--- config.mk ---
export PLATFORM = asap7
export DESIGN_NAME = vote_round_ctrl
export DESIGN_NICKNAME = d
export VERILOG_FILES = /design/src/rtl/vote_round_ctrl.sv
export SDC_FILE = /design/constraint.sdc
export NUM_CORES = 1
export LEC_CHECK = 0
export BUFFER_PORTS_ARGS = -buffer_cell BUFx2_ASAP7_75t_R
export CORE_UTILIZATION = 31
export CORNER = BC
export DETAILED_ROUTE_END_ITERATION = 16
export GPL_TIMING_DRIVEN = 0
export SLEW_MARGIN = 20
export SYNTH_ARGS = -nofsm -noshare
export SYNTH_HDL_FRONTEND = slang
export SYNTH_SLANG_ARGS = --single-unit
--- constraint.sdc ---
# times in ps, capacitances in fF
create_clock -name clk -period 225 [get_ports clk]
set_clock_uncertainty 5 [all_clocks]
set_input_delay 22.5 -clock clk [delete_from_list [all_inputs] [get_ports clk]]
set_output_delay 22.5 -clock clk [all_outputs]
set_load 2 [all_outputs]
--- src/rtl/vote_round_ctrl.sv ---
// ---------------------------------------------------------------------------
// vote_round_ctrl
//
// Sequences one three-voter majority round:
//   IDLE   -> waits for start; keeps last round's voted/pass for display.
//   OPEN   -> vote window; latches each voter's first press (sticky bits).
//             Closes on timeout or as soon as all three have voted.
//             cancel aborts back to IDLE with the latches cleared.
//   TALLY  -> single cycle; computes 2-of-3 majority from the latches.
//   RESULT -> holds the result for HOLD_CYCLES, then returns to IDLE with
//             a one-cycle done pulse.
//
// Parameters:
//   WIN_CYCLES  : vote window length in clk cycles (>= 1)
//   HOLD_CYCLES : result hold length in clk cycles (>= 1)
//   CNT_W       : shared counter width; both lengths must fit
//
// Ports:
//   clk          in   system clock, rising edge
//   rst          in   asynchronous active-high reset
//   start        in   begin a round (accepted in IDLE only)
//   cancel       in   abort the round (effective in OPEN only)
//   vote_a/b/c   in   voter presses, already synchronised to clk
//   window_open  out  high while votes are accepted
//   voted[2:0]   out  sticky per-voter latch, {c,b,a}
//   pass         out  majority result (at least 2 of 3 voted)
//   result_valid out  high while the result is being held
//   done         out  one-cycle pulse on the first IDLE cycle after RESULT
// ---------------------------------------------------------------------------
module vote_round_ctrl #(
  parameter int WIN_CYCLES  = 1000,
  parameter int HOLD_CYCLES = 500,
  parameter int CNT_W       = 16
) (
  input  logic       clk,
  input  logic       rst,
  input  logic       start,
  input  logic       cancel,
  input  logic       vote_a,
  input  logic       vote_b,
  input  logic       vote_c,
  output logic       window_open,
  output logic [2:0] voted,
  output logic       pass,
  output logic       result_valid,
  output logic       done
);

  typedef enum logic [1:0] {
    S_IDLE   = 2'd0,
    S_OPEN   = 2'd1,
    S_TALLY  = 2'd2,
    S_RESULT = 2'd3
  } state_t;

  // Terminal counts; the counter is compared for equality only and is
  // cleared on every state change, so it never needs to wrap.
  localparam logic [CNT_W-1:0] WIN_LAST  = CNT_W'(WIN_CYCLES - 1);
  localparam logic [CNT_W-1:0] HOLD_LAST = CNT_W'(HOLD_CYCLES - 1);

  state_t           state_q;
  logic [CNT_W-1:0] cnt_q;
  logic [2:0]       voted_q;
  logic             pass_q;
  logic             window_open_q;
  logic             result_valid_q;
  logic             done_q;

  // Candidate latch value including this cycle's presses. Used both to
  // update the latch and to detect an early close, so votes arriving on
  // the closing cycle are never lost.
  logic [2:0] votes_in;
  logic [2:0] voted_d;
  logic       all_voted_d;
  logic       win_timeout;
  logic       hold_expired;
  logic       pass_d;

  assign votes_in     = {vote_c, vote_b, vote_a};
  assign voted_d      = voted_q | votes_in;
  assign all_voted_d  = &voted_d;
  assign win_timeout  = (cnt_q == WIN_LAST);
  assign hold_expired = (cnt_q == HOLD_LAST);

  // 2-of-3 majority of the frozen latches.
  assign pass_d = (voted_q[0] & voted_q[1]) |
                  (voted_q[0] & voted_q[2]) |
                  (voted_q[1] & voted_q[2]);

  always_ff @(posedge clk or posedge rst) begin
    if (rst) begin
      state_q        <= S_IDLE;
      cnt_q          <= '0;
      voted_q        <= '0;
      pass_q         <= 1'b0;
      window_open_q  <= 1'b0;
      result_valid_q <= 1'b0;
      done_q         <= 1'b0;
    end else begin
      case (state_q)
        S_IDLE: begin
          // done is only ever high for the first IDLE cycle.
          done_q <= 1'b0;
          // cancel is meaningless here, so start always wins.
          if (start) begin
            state_q       <= S_OPEN;
            window_open_q <= 1'b1;
            voted_q       <= '0;
            pass_q        <= 1'b0;
            cnt_q         <= '0;
          end
        end

        S_OPEN: begin
          if (cancel) begin
            // Abort beats both close conditions; no done pulse.
            state_q       <= S_IDLE;
            window_open_q <= 1'b0;
            voted_q       <= '0;
            cnt_q         <= '0;
          end else begin
            voted_q <= voted_d;
            if (win_timeout || all_voted_d) begin
              state_q       <= S_TALLY;
              window_open_q <= 1'b0;
              cnt_q         <= '0;
            end else begin
              cnt_q <= cnt_q + 1'b1;
            end
          end
        end

        S_TALLY: begin
          pass_q         <= pass_d;
          state_q        <= S_RESULT;
          result_valid_q <= 1'b1;
          cnt_q          <= '0;
        end

        S_RESULT: begin
          if (hold_expired) begin
            state_q        <= S_IDLE;
            result_valid_q <= 1'b0;
            done_q         <= 1'b1;
            cnt_q          <= '0;
          end else begin
            cnt_q <= cnt_q + 1'b1;
          end
        end

        default: begin
          state_q        <= S_IDLE;
          cnt_q          <= '0;
          window_open_q  <= 1'b0;
          result_valid_q <= 1'b0;
          done_q         <= 1'b0;
        end
      endcase
    end
  end

  assign window_open  = window_open_q;
  assign voted        = voted_q;
  assign pass         = pass_q;
  assign result_valid = result_valid_q;
  assign done         = done_q;

endmodule
--- asap7_excerpts/config.mk ---
# From asap7/config.mk (excerpt)
# A value set with ?= is a default, which the design's own settings replace.
export DONT_USE_CELLS          = *x1p*_ASAP7* *xp*_ASAP7*
export DONT_USE_CELLS          += SDF* ICG*
export PLACE_DENSITY ?= 0.60
export MIN_ROUTING_LAYER       ?= M2
export MIN_CLK_ROUTING_LAYER   ?= M4
export MAX_ROUTING_LAYER       ?= M7
--- asap7_excerpts/tech.lef ---
# From asap7/lef/asap7_tech_1x_201209.lef (excerpt)
LAYER M1
  TYPE ROUTING ;
  DIRECTION VERTICAL ;
  PITCH 0.036 ;
  WIDTH 0.018 ;
END M1
LAYER M2
  TYPE ROUTING ;
  DIRECTION HORIZONTAL ;
  WIDTH 0.018 ;
  PITCH 0.045 0.036 ;
END M2
LAYER M3
  TYPE ROUTING ;
  DIRECTION VERTICAL ;
  PITCH 0.036 ;
  WIDTH 0.018 ;
END M3
LAYER M4
  TYPE ROUTING ;
  DIRECTION HORIZONTAL ;
  PITCH 0.048 ;
  WIDTH 0.024 ;
END M4
LAYER M5
  TYPE ROUTING ;
  DIRECTION VERTICAL ;
  PITCH 0.048 ;
  WIDTH 0.024 ;
END M5
LAYER M6
  TYPE ROUTING ;
  DIRECTION HORIZONTAL ;
  PITCH 0.064 ;
  WIDTH 0.032 ;
END M6
LAYER M7
  TYPE ROUTING ;
  DIRECTION VERTICAL ;
  PITCH 0.064 ;
  WIDTH 0.032 ;
  TYPE ROUTING ;
  DIRECTION VERTICAL ;
END M7
# From asap7/lef/asap7sc7p5t_28_R_1x_220121a.lef (excerpt)
SITE asap7sc7p5t
  CLASS CORE ;
  SIZE 0.054 BY 0.270 ;
END asap7sc7p5t
--- asap7_excerpts/setRC.tcl ---
# From asap7/setRC.tcl (excerpt)
# Resistance in kohm and capacitance in fF, per um of wire. Final timing uses extracted values instead.
set_layer_rc -layer M2 -resistance 4.62311E-02 -capacitance 1.84542E-01
set_layer_rc -layer M3 -resistance 3.63251E-02 -capacitance 1.53955E-01
set_layer_rc -layer M4 -resistance 2.03083E-02 -capacitance 1.89434E-01
set_layer_rc -layer M5 -resistance 1.93005E-02 -capacitance 1.71593E-01
set_layer_rc -layer M6 -resistance 1.18619E-02 -capacitance 1.76146E-01
set_layer_rc -layer M7 -resistance 1.25311E-02 -capacitance 1.47030E-01
set_wire_rc -signal -resistance 3.23151E-02 -capacitance 1.73323E-01
set_wire_rc -clock -resistance 5.13971E-02 -capacitance 1.44549E-01
--- asap7_excerpts/cells.lib ---
/* Parts of the Liberty data used for synthesis and timing (excerpt, values as in the source). It
   holds, for a selection of cell families, the type with the most total area after synthesis of the
   first run. It also covers part of the worst setup path after synthesis of the first run. Delay
   tables are given for some arcs of that path. All files have the units and conditions of the
   first. Other cells, attributes and tables are omitted. */
/* asap7/lib/NLDM/asap7sc7p5t_AO_RVT_FF_nldm_211120.lib.gz */
library (asap7sc7p5t_AO_RVT_FF_nldm_211120) {
  delay_model : table_lookup;
  capacitive_load_unit (1,ff);
  leakage_power_unit : "1pW";
  time_unit : "1ps";
  voltage_unit : "1V";
  input_threshold_pct_fall : 50;
  input_threshold_pct_rise : 50;
  nom_temperature : 0;
  nom_voltage : 0.77;
  output_threshold_pct_fall : 50;
  output_threshold_pct_rise : 50;
  slew_lower_threshold_pct_fall : 10;
  slew_lower_threshold_pct_rise : 10;
  slew_upper_threshold_pct_fall : 90;
  slew_upper_threshold_pct_rise : 90;
  operating_conditions (PVT_0P77V_0C) {
    process : 1;
    temperature : 0;
    voltage : 0.77;
  }
  cell (AO21x1_ASAP7_75t_R) {
    area : 0.08748;
    leakage_power () {
      value : 82.0151;
    }
    pin (Y) {
      direction : output;
      function : "(A1 * A2) + (B)";
    }
    pin (A1) {
      direction : input;
      capacitance : 0.620008;
    }
    pin (A2) {
      direction : input;
      capacitance : 0.634173;
    }
    pin (B) {
      direction : input;
      capacitance : 0.634463;
    }
  }
}
/* asap7/lib/NLDM/asap7sc7p5t_INVBUF_RVT_FF_nldm_220122.lib.gz */
library (asap7sc7p5t_INVBUF_RVT_FF_nldm_211120) {
  cell (INVx1_ASAP7_75t_R) {
    area : 0.04374;
    leakage_power () {
      value : 32.6162;
    }
    pin (Y) {
      direction : output;
      function : "!A";
    }
    pin (A) {
      direction : input;
      capacitance : 0.683716;
    }
  }
}
/* asap7/lib/NLDM/asap7sc7p5t_OA_RVT_FF_nldm_211120.lib.gz */
library (asap7sc7p5t_OA_RVT_FF_nldm_211120) {
  cell (OAI21x1_ASAP7_75t_R) {
    area : 0.11664;
    leakage_power () {
      value : 91.5746;
    }
    pin (Y) {
      direction : output;
      function : "(!A1 * !A2) + (!B)";
    }
    pin (A1) {
      direction : input;
      capacitance : 1.23921;
    }
    pin (A2) {
      direction : input;
      capacitance : 1.07892;
    }
    pin (B) {
      direction : input;
      capacitance : 1.37889;
    }
  }
}
/* asap7/lib/NLDM/asap7sc7p5t_SIMPLE_RVT_FF_nldm_211120.lib.gz */
library (asap7sc7p5t_SIMPLE_RVT_FF_nldm_250407) {
  lu_table_template (delay_template_7x7) {
    variable_1 : input_net_transition;
    variable_2 : total_output_net_capacitance;
  }
  cell (AND2x4_ASAP7_75t_R) {
    area : 0.1458;
    pin (Y) {
      direction : output;
      function : "(A * B)";
      timing () {
        related_pin : "A";
        timing_sense : positive_unate;
        timing_type : combinational;
        cell_fall (delay_template_7x7) {
          index_1 ("5, 10, 20, 40, 80, 160, 320");
          index_2 ("2.88, 5.76, 11.52, 23.04, 46.08, 92.16, 184.32");
          values ( \
            "14.2719, 16.503, 20.3198, 27.2873, 40.8339, 67.7244, 121.445", \
            "15.9704, 18.202, 22.021, 29.0008, 42.5508, 69.4393, 123.17", \
            "19.2737, 21.5035, 25.3264, 32.3034, 45.8536, 72.7428, 126.48", \
            "24.3851, 26.717, 30.6194, 37.6596, 51.2071, 78.1241, 131.834", \
            "31.6507, 34.1595, 38.2088, 45.3328, 58.9173, 85.8292, 139.525", \
            "42.1479, 44.9063, 49.266, 56.5501, 70.1588, 97.037, 150.771", \
            "57.9601, 61.1127, 65.9182, 73.6044, 87.3246, 114.126, 167.777" \
          );
        }
      }
    }
    pin (A) {
      direction : input;
      capacitance : 1.12829;
    }
    pin (B) {
      direction : input;
      capacitance : 1.0873;
    }
  }
  cell (OR3x1_ASAP7_75t_R) {
    area : 0.08748;
    pin (Y) {
      direction : output;
      function : "(A) + (B) + (C)";
      timing () {
        related_pin : "C";
        timing_sense : positive_unate;
        timing_type : combinational;
        cell_fall (delay_template_7x7) {
          index_1 ("5, 10, 20, 40, 80, 160, 320");
          index_2 ("0.72, 1.44, 2.88, 5.76, 11.52, 23.04, 46.08");
          values ( \
            "19.7481, 22.3152, 26.5745, 33.9556, 47.627, 74.3527, 127.546", \
            "20.6325, 23.1986, 27.4568, 34.8433, 48.5186, 75.2448, 128.466", \
            "22.3352, 24.8895, 29.1497, 36.5426, 50.231, 76.9363, 130.167", \
            "24.8863, 27.5249, 31.9081, 39.4055, 53.1461, 79.8719, 133.097", \
            "28.8688, 31.6153, 36.1276, 43.787, 57.6517, 84.5071, 137.781", \
            "35.5537, 38.5003, 43.2339, 51.0964, 65.1403, 92.0723, 145.468", \
            "46.9844, 50.262, 55.4162, 63.687, 78.1133, 105.19, 158.615" \
          );
        }
      }
    }
    pin (A) {
      direction : input;
      capacitance : 0.653695;
    }
    pin (B) {
      direction : input;
      capacitance : 0.613187;
    }
    pin (C) {
      direction : input;
      capacitance : 0.646268;
    }
  }
}
/* asap7/lib/NLDM/asap7sc7p5t_SEQ_RVT_FF_nldm_220123.lib */
library (asap7sc7p5t_SEQ_RVT_FF_nldm_220123) {
  cell (DFFASRHQNx1_ASAP7_75t_R) {
    area : 0.37908;
    leakage_power () {
      value : 190.671;
    }
    pin (QN) {
      direction : output;
      function : "IQN";
    }
    pin (CLK) {
      direction : input;
      capacitance : 0.503152;
    }
    pin (D) {
      direction : input;
      capacitance : 0.623429;
    }
    pin (RESETN) {
      direction : input;
      capacitance : 0.802909;
    }
    pin (SETN) {
      direction : input;
      capacitance : 1.16446;
    }
    ff (IQN,IQNN) {
      clear : "!SETN";
      clocked_on : "CLK";
      next_state : "!D";
      preset : "!RESETN";
    }
  }
}
; ---- Use of the excerpt's cells after synthesis of the first run
[synth_cells_by_type]
columns = lib_cell, count, total_area_um2
row1 = DFFASRHQNx1, 25, 9.477
row2 = AO21x1, 11, 0.962
row3 = OAI21x1, 8, 0.933
row4 = INVx1, 21, 0.919
row5 = OR3x1, 10, 0.875
row6 = AND2x4, 4, 0.583
row7 = types not in the excerpt (22), 58, 6.255
row8 = total, 137, 20.004

; ---- Worst setup path after synthesis of the first run, arc by arc
; Ideal clock, no wire load.
[synth_path_start]
path_type = register -> register
launch_clk_at_ps = 0.0
[synth_arcs]
columns = lib_cell, arc, edge_in_out, in_slew_ps, load_cap_fF, arc_delay_ps, out_arrival_ps
row1 = DFFASRHQNx1, CLK to QN, rise to fall, 0.0, 3.40, 47.0, 47.0
row2 = OR4x1, A to Y, fall to fall, 29.3, 1.77, 31.7, 78.7
row3 = OR5x1, B to Y, fall to fall, 15.6, 1.68, 33.8, 112.4
row4 = OA211x2, A1 to Y, fall to fall, 16.5, 3.85, 29.1, 141.5
row5 = OR3x1, C to Y, fall to fall, 17.2, 2.65, 28.0, 169.5
row6 = BUFx6f, A to Y, fall to fall, 17.9, 8.35, 18.6, 188.2
row7 = AND2x4, A to Y, fall to fall, 10.7, 0.62, 14.5, 202.6
[synth_capture]
arrival_time_ps = 202.6
required_ps = 215.2
path_slack_ps = 12.6

==> results of run 1 <==
## power by group through the flow
stage / combinational (mW) / sequential [mW] / clock (mW)
2_1_floorplan: 0.222 / 0.185 / 0
3_3_place_gp: 0.264 / 0.187 / 0
3_5_place_dp: 0.264 / 0.187 / 0
4_1_cts: 0.267 / 0.183 / 0.0770
5_1_grt: 0.279 / 0.185 / 0.0810
6_report: 0.267 / 0.183 / 0.0743
## per-stage QoR
stage          hold slack (ps)  std cells  power (mW)   util
6_report                  2.77        243       0.524  0.393
5_1_grt                   1.61        243       0.545  0.393
4_1_cts                   2.23        241       0.527  0.390
3_5_place_dp              33.9        232       0.451  0.379
3_3_place_gp              33.8        232       0.451  0.379
2_1_floorplan             20.4        161       0.407      -
## synth_stat cells, drive strengths merged
| master | instances | area [µm²] |
|---|---|---|
| OR2 | 4 | 0.350 |
| MAJ | 1 | 0.131 |
| AO21 | 11 | 0.962 |
| NAND2 | 5 | 0.437 |
| AOI22 | 1 | 0.146 |
| AO22 | 1 | 0.131 |
| XOR2 | 2 | 0.321 |
| AO32 | 1 | 0.117 |
| OAI21 | 8 | 0.933 |
| NOR2 | 7 | 0.612 |
| OR4 | 3 | 0.306 |
| BUF | 5 | 0.437 |
| DFFASRHQN | 25 | 9.48 |
| AO31 | 1 | 0.233 |
| OR5 | 3 | 0.350 |
| OA22 | 2 | 0.292 |
| OR3 | 10 | 0.875 |
| TIEHI | 1 | 0.0437 |
| AO222 | 1 | 0.175 |
| OA21 | 1 | 0.102 |
| AND3 | 8 | 0.787 |
| INV | 21 | 0.919 |
| AND2 | 7 | 0.846 |
| OA211 | 6 | 0.700 |
| XNOR2 | 2 | 0.321 |
## layout by cell type, fill, tap and decap left out, drive strengths merged, types with 6 or more instances in the layout
master and n:
OAI21 8, OA211 6, TIEHI 25, AND2 7, AO21 11, AND3 8, NOR2 7, DFFASRHQN 25
BUF 29, OR3 10, INV 21
## routing by layer
layer | GRT usage | up-vias
M1 | - | 537
M5 | 0.00340 | 0
M2 | 0.0944 | 746
M3 | 0.0842 | 41
M7 | 0 | -
M4 | 0.0159 | 11
M6 | 0 | 0
## flip-flops by register name, indices dropped and copies added, names as in the netlist
register	flops
state_q	2
done	1
cnt_q	16
window_open	1
pass	1
result_valid	1
voted	3
## final cells by class
class,instances,share of cell area
sequential,25,0.385
multi-input combinational,85,0.372
tap,58,0.0688
timing repair buffer,20,0.0616
tie,25,0.0445
inverter,21,0.0379
buffer,5,0.0184
clock buffer,4,0.0119
## worst max-delay path, stage by stage (launching register included)
cell and delay (ps):
DFFASRHQNx1 50, OR4x1 33, OR5x1 34, OA211x2 31
OR3x1 30, BUFx6f 19, AND2x4 16
## how the worst max path moves through the flow
| stage | endpoint | slack (ps) | cells after the start |
|---|---|---|---|
| 2_1_floorplan | cnt_q[11] | 13 | 6 |
| 3_3_place_gp | cnt_q[7] | -3 | 6 |
| 3_5_place_dp | cnt_q[5] | -1 | 6 |
| 4_1_cts | cnt_q[5] | 1 | 6 |
| 5_1_grt | cnt_q[7] | -0.06 | 6 |
| 6_report | cnt_q[11] | 6 | 6 |
## cell families (layout without fill, tap and decap cells)
kind of cell / Yosys count / count (layout) / synth area share
adder cells (fa/ha/maj): 1 / 1 / 0.00656
buffers and inverters: 26 / 50 / 0.0678
AO/OA/AOI/OAI: 33 / 33 / 0.190
other: 1 / 25 / 0.00219
flip-flops: 25 / 25 / 0.474
AND/OR/NAND/NOR: 47 / 47 / 0.228
XOR/XNOR: 4 / 4 / 0.0321
## what timing repair did
| item | 4_1_cts | 5_1_grt |
|---|---|---|
| setup buffers | 2 | 2 |
| endpoints found under the setup margin | 12 | 13 |
| pin swaps | 0 | 1 |
| endpoints found under the hold margin | 3 | 0 |
| hold buffers | 3 | 0 |
| gates resized for setup | 2 | 1 |
==> impl_metrics.toml, run 1 <==
[hold_path]
holdPathStages = 3
holdCritStartpoint = "vote_b"
worstHoldPathType = "in2reg"
min_to = "voted[1]"

[setup_path]
critPathKind = "reg2reg"
cp.arrival_ps = 253
cp-end-kind = "register"
worst-r2r-setup-slack_ps = 6
r2r_end = "cnt_q[11]"
cp_max_fo = 10
cp-startpoint = "cnt_q[6]"
crit_required_ps = 259
r2r.worst_path.cells = 6
start_kind = "register"
r2r_start = "cnt_q[6]"

[sta]
setup_ws_ps = 5.71
worst_pin_slew_ps = 153
slew_violations = 0
final_hold_viol_count = 0
final.setup.tns_ps = 0
slew_headroom = 0.522
finalCriticalPeriod_ps = 219
finalCritPeriodShare = 0.975
fmax_ghz = 4.56
setup_viol = 0

[route]
top_layer_used = "M5"
ant_nets = 0
dr.pass1.iters = 4
routed_via_density = 5.49
drt-total-wl_um = 329
wl_m3_um = 164
vias = 1335
drc = 0
wl_per_cell_um = 1.35
drt-m2-wl_um = 139
m4_length_um = 19
drt_iter0_markers = 35

[cells_and_area]
nets = 193
postLayoutCellArea_um2 = 24.6
diodes = 0
final-seq-area_um2 = 9.48
syn2layout_area_growth_pct = 23.0
multi_input_area_um2 = 9.14
layout-drive-gt1-share = 0.346
nFillCells = 311

[logic_synthesis]
ys_seq_area_frac = 0.474
synth-seq-cells = 25
synth.cell_area_um2 = 20.0
yosys_warnings = 1
syn_avg_cell_area_um2 = 0.146
synth.distinct_cells = 28
netlist_instances = 137

[power]
power_frac_seq = 0.349
p_int_mw = 0.305
p_clk_frac = 0.142
ir_drop_uv = 3880
p_leak_nw = 11.5
pwr_density_cell_nw_per_um2 = 21300
swShare = 0.417
p_switching_mw = 0.219
pwr-share-comb = 0.509

[place]
dp_slack_ps = -1.16
numPortBuffers = 13
gp_congestion = 0.524
place_area_um2 = 23.7
dp_hpwl_um = 233

[clock_network]
htree_levels = 1
clkTransAtPathRegs_ps = 32
clkLatencyLatePin_ps = 38
cts_made_buffers = 3
root_buffer = "BUFx2"
tritoncts = "done"
cts_buffer_depth = 2
cts_sinks = 25

[die]
initial_core_util = 0.320
pin_count = 14
die_h_um = 10.0
core_area_um2 = 62.6
die_x_um = 10.0
row_count = 29
die-area_um2 = 101

[global_route]
grt_pass1_vias = 1254
grt_pass1_wl_um = 539
grt_overflow = 0
track_usage = 0.0409
grt_max_degree = 26

[flow_run]
drv_cap = 0

[status]
status = "complete, no violations"
Note: power is estimated with default switching activity, not from simulation.
==> run 2: changes to the inputs <==
CORE_ASPECT_RATIO = 0.75   (was not set)
==> run 2 against run 1 <==
Net effect: sequential power is essentially flat; register-to-register slack got worse by 5 ps; largest cell class unchanged; critical path depth is the same.
==> impl_metrics.toml, run 2 (synthesis gave the netlist of run 1 again) <==
[status]
status = "complete, no violations"

[global_route]
track_usage = 0.0436
grt_pass1_wl_um = 555
grt_max_degree = 26
grt_pass1_vias = 1208
grt_overflow = 0

[route]
wl_per_cell_um = 1.46
vias = 1411
drc = 0
routed_via_density = 5.93
drt-total-wl_um = 348
dr.pass1.iters = 2
ant_nets = 0
drt_iter0_markers = 55

[power]
p_total_mw = 0.567
p_leak_nw = 12.0
pwr_density_cell_nw_per_um2 = 22900
pwr-share-comb = 0.496
p_switching_mw = 0.228
power_frac_seq = 0.325
p_int_mw = 0.340
swShare = 0.401
ir_drop_uv = 5250
p_clk_frac = 0.179

[cells_and_area]
syn2layout_area_growth_pct = 24.0
nets = 196
final_cell_mix = "25 x DFFASRHQNx1, 25 x TIEHIx1, 22 x BUFx2"
layout-drive-gt1-share = 0.362
nFillCells = 332
final_cells = 238
largest_reg_flops = 16
diodes = 0
fin_util = 0.398
multi_input_area_um2 = 9.16
final-seq-area_um2 = 9.48
regMostFlops = "cnt_q"

[place]
numPortBuffers = 13
dp_slack_ps = -3.33
gp_congestion = 0.553
dp_hpwl_um = 251
post-place-cells = 224

[setup_path]
r2r.worst_path.cells = 6
cp-startpoint = "cnt_q[8]"
cp.arrival_ps = 256
cp_max_fo = 10
crit_required_ps = 256
worst-r2r-setup-slack_ps = 0.5
start_kind = "register"
critPathKind = "reg2reg"
r2r_end = "cnt_q[5]"
cp-end-kind = "register"
r2r_start = "cnt_q[8]"

[sta]
finalCritPeriodShare = 0.998
slew_violations = 0
finalCriticalPeriod_ps = 225
setup_viol = 0
worst_pin_slew_ps = 154
setup_ws_ps = 0.495
slew_headroom = 0.519
fmax_ghz = 4.45
final_hold_viol_count = 0
final.setup.tns_ps = 0

[clock_network]
cts_made_buffers = 3
htree_levels = 1
clkLatencyLatePin_ps = 38
cts_sinks = 25
root_buffer = "BUFx2"
cts_buffer_depth = 2
clkTransAtPathRegs_ps = 33
tritoncts = "done"

[die]
core_area_um2 = 62.3
initial_core_util = 0.321
row_count = 25
die_h_um = 8.96
die-area_um2 = 101
pin_count = 14
die_x_um = 11.3

[hold_path]
worstHoldPathType = "in2reg"
holdCritStartpoint = "vote_b"
holdPathStages = 3
min_to = "voted[1]"

[flow_run]
drv_cap = 0
-- run 2: per-stage QoR --
step	area, µm²	hold WS (ps)
4_1_cts	24.3	1.40
3_5_place_dp	23.5	34.6
6_report	24.8	2.01
5_1_grt	24.8	1.18
3_3_place_gp	23.5	34.5
2_1_floorplan	21.1	20.4
-- run 2: final cells by class --
cell class              instances  share of cell area
clock buffers                   4              0.0182
well taps                      50              0.0588
multi-input cells              85               0.369
tie cells                      25              0.0441
repair buffers                 23              0.0717
inverters                      21              0.0376
flip-flops and latches         25               0.382
plain buffers                   5              0.0182
-- run 2: per-layer routing --
layer	up-vias	part of all wire	track usage	wire (µm)
M1	543	-	-	-
M2	783	0.45	0.120	157
M3	71	0.43	0.0698	150
M4	14	0.083	0.0134	29
M5	0	0.034	0.0108	12
M6	0	0	0	0
M7	-	0	0	0
-- run 2: how the worst max path moves through the flow --
stage,endpoint,cells past startpoint
final,cnt_q[5],6
after global routing,cnt_q[5],6
after CTS,cnt_q[5],6
after detailed placement,cnt_q[5],6
after global placement,cnt_q[5],6
after floorplan,cnt_q[11],6
-- run 2: what timing repair did --
item	4_1_cts	5_1_grt
gates resized for setup	1	3
setup endpoints to repair	13	13
pin swaps	2	6
setup buffers	2	5
gates cloned	0	0
hold endpoints to repair	3	0
hold buffers	3	0
-- run 2: power by group through the flow --
stage | clock [mW] | sequential [mW] | combinational [mW]
floorplan | 0 | 0.185 | 0.222
global placement | 0 | 0.188 | 0.265
detailed placement | 0 | 0.188 | 0.265
CTS | 0.103 | 0.184 | 0.269
global route | 0.106 | 0.185 | 0.295
finish | 0.102 | 0.184 | 0.282
-- run 2: critical path, cell delays in order, from the launching register on --
cell and delay, ps:
DFFASRHQNx1 52, OR4x1 31, OR5x1 38, OA211x2 30
OR3x2 30, BUFx6f 18, AND2x4 15
==> run 3: changes to the inputs <==
==> constraint.sdc (replaced) <==
# times in ps, capacitances in fF
create_clock -name clk -period 225 [get_ports clk]
set_clock_uncertainty 5 [all_clocks]
set_input_delay 0 -clock clk [delete_from_list [all_inputs] [get_ports clk]]
set_output_delay 0 -clock clk [all_outputs]
set_load 2 [all_outputs]
==> run 3 against run 2 <==
Net effect: the flow now finishes with violations (negative setup slack); worst hold slack got worse by 1.1 ps; sequential share of layout area decreased by 1.1 points; clock power about the same; count of clock-buffer cells in the layout unchanged; critical endpoint is now cnt_q[9]; largest cell class unchanged.
==> impl_metrics.toml, run 3 (synthesis gave the netlist of run 1 again) <==
[setup_path]
start_kind = "register"
cp.arrival_ps = 256
cp_max_fo = 10
critPathKind = "reg2reg"
cp-end-kind = "register"
crit_required_ps = 256

[die]
die-area_um2 = 101
die_x_um = 11.3
core_area_um2 = 62.3
die_h_um = 8.96
initial_core_util = 0.321
pin_count = 14
row_count = 25

[route]
wl_per_cell_um = 1.46
drt-m2-wl_um = 164
ant_nets = 0
m4_length_um = 26
wl_m3_um = 158
dr.pass1.iters = 3
drt_iter0_markers = 56
routed_via_density = 5.79
vias = 1436
top_layer_used = "M5"
drt-total-wl_um = 361
drc = 0

[power]
p_leak_nw = 12.4
p_switching_mw = 0.232
ir_drop_uv = 5230
p_total_mw = 0.582
power_frac_seq = 0.316
p_clk_frac = 0.175
p_int_mw = 0.350
pwr-share-comb = 0.509
pwr_density_cell_nw_per_um2 = 22800
swShare = 0.398

[sta]
setup_ws_ps = -0.0120
worst_pin_slew_ps = 155
finalCritPeriodShare = 1.00
finalCriticalPeriod_ps = 225
final_hold_viol_count = 0
slew_violations = 0
final.setup.tns_ps = -0.0120
slew_headroom = 0.516
fmax_ghz = 4.44
setup_viol = 1
holdWs_ps = 0.933

[cells_and_area]
nFillCells = 324
largest_reg_flops = 16
regMostFlops = "cnt_q"
diodes = 0
layout-drive-gt1-share = 0.394
fin_util = 0.410
final_cells = 248
nets = 206
final_cell_mix = "32 x BUFx2, 25 x DFFASRHQNx1, 25 x TIEHIx1"
final_common_cell = "BUFx2"
syn2layout_area_growth_pct = 27.6
postLayoutCellArea_um2 = 25.5

[global_route]
track_usage = 0.0450
grt_pass1_vias = 1262
grt_pass1_wl_um = 575
grt_max_degree = 26
grt_overflow = 0

[place]
dp_hpwl_um = 251
place_area_um2 = 23.5
dp_slack_ps = -3.33
post-place-cells = 224
gp_congestion = 0.553
numPortBuffers = 13

[clock_network]
clkTransAtPathRegs_ps = 34
htree_levels = 1
cts_buffer_depth = 2
cts_made_buffers = 3
root_buffer = "BUFx2"
cts_sinks = 25
clkLatencyLatePin_ps = 39
tritoncts = "done"

[status]
status = "complete, but fails checks"
violations = "negative setup slack"

[hold_path]
worstHoldPathType = "in2async"

[flow_run]
drv_cap = 0
run 3: cell count changes in the layout (fill, tap and decap cells not counted), sizes merged:
cell	previous run	this run
BUF	32	42
run 3: worst max-delay path, stage by stage, from the launching register on:
cell and delay, ps:
DFFASRHQNx1 52, OR4x1 31, OR5x1 38, OA211x2 30
OR3x2 30, BUFx6f 18, AND2x4 15
run 3: cell type report:
cell class                 instances  area, µm²  area share
buffer                             5      0.452      0.0177
clock buffer                       4      0.452      0.0177
inverter                          21      0.933      0.0366
multi-input combinational         85       9.16       0.359
sequential                        25       9.48       0.371
tap                               50       1.46      0.0571
tie                               25       1.09      0.0428
timing repair buffer              33       2.51      0.0982
run 3: metal layers:
metal | track usage | vias to the layer above
M1 | - | 563
M4 | 0.0146 | 12
M3 | 0.0752 | 63
M6 | 0 | 0
M7 | 0 | -
M5 | 0.0108 | 0
M2 | 0.120 | 798
run 3: worst paths after layout:
kind	from	end	slack [ps]	depth (start not counted)
setup reg to reg	cnt_q[8]	cnt_q[9]	-0.01	6
max in group asynchronous	rst	cnt_q[1]	184	3
min in group clk	start	pass	1	5
hold reg to reg	window_open	window_open	35	1
setup / recovery	cnt_q[8]	cnt_q[9]	-0.01	6
hold / removal	rst	cnt_q[13]	0.9	3
run 3: repair_timing:
action | 4_1_cts | 5_1_grt
hold buffers | 12 | 1
endpoints found under the hold margin | 33 | 2
endpoints found under the setup margin | 13 | 13
pin swaps | 2 | 6
gates resized for setup | 1 | 3
setup buffers | 2 | 5
run 3: power groups by stage:
stage / Sequential [mW] / Combinational (mW) / Clock, mW
final: 0.184 / 0.296 / 0.102
after global routing: 0.185 / 0.310 / 0.106
after CTS: 0.184 / 0.282 / 0.103
after detailed placement: 0.188 / 0.265 / 0
after global placement: 0.188 / 0.265 / 0
after floorplan: 0.185 / 0.222 / 0
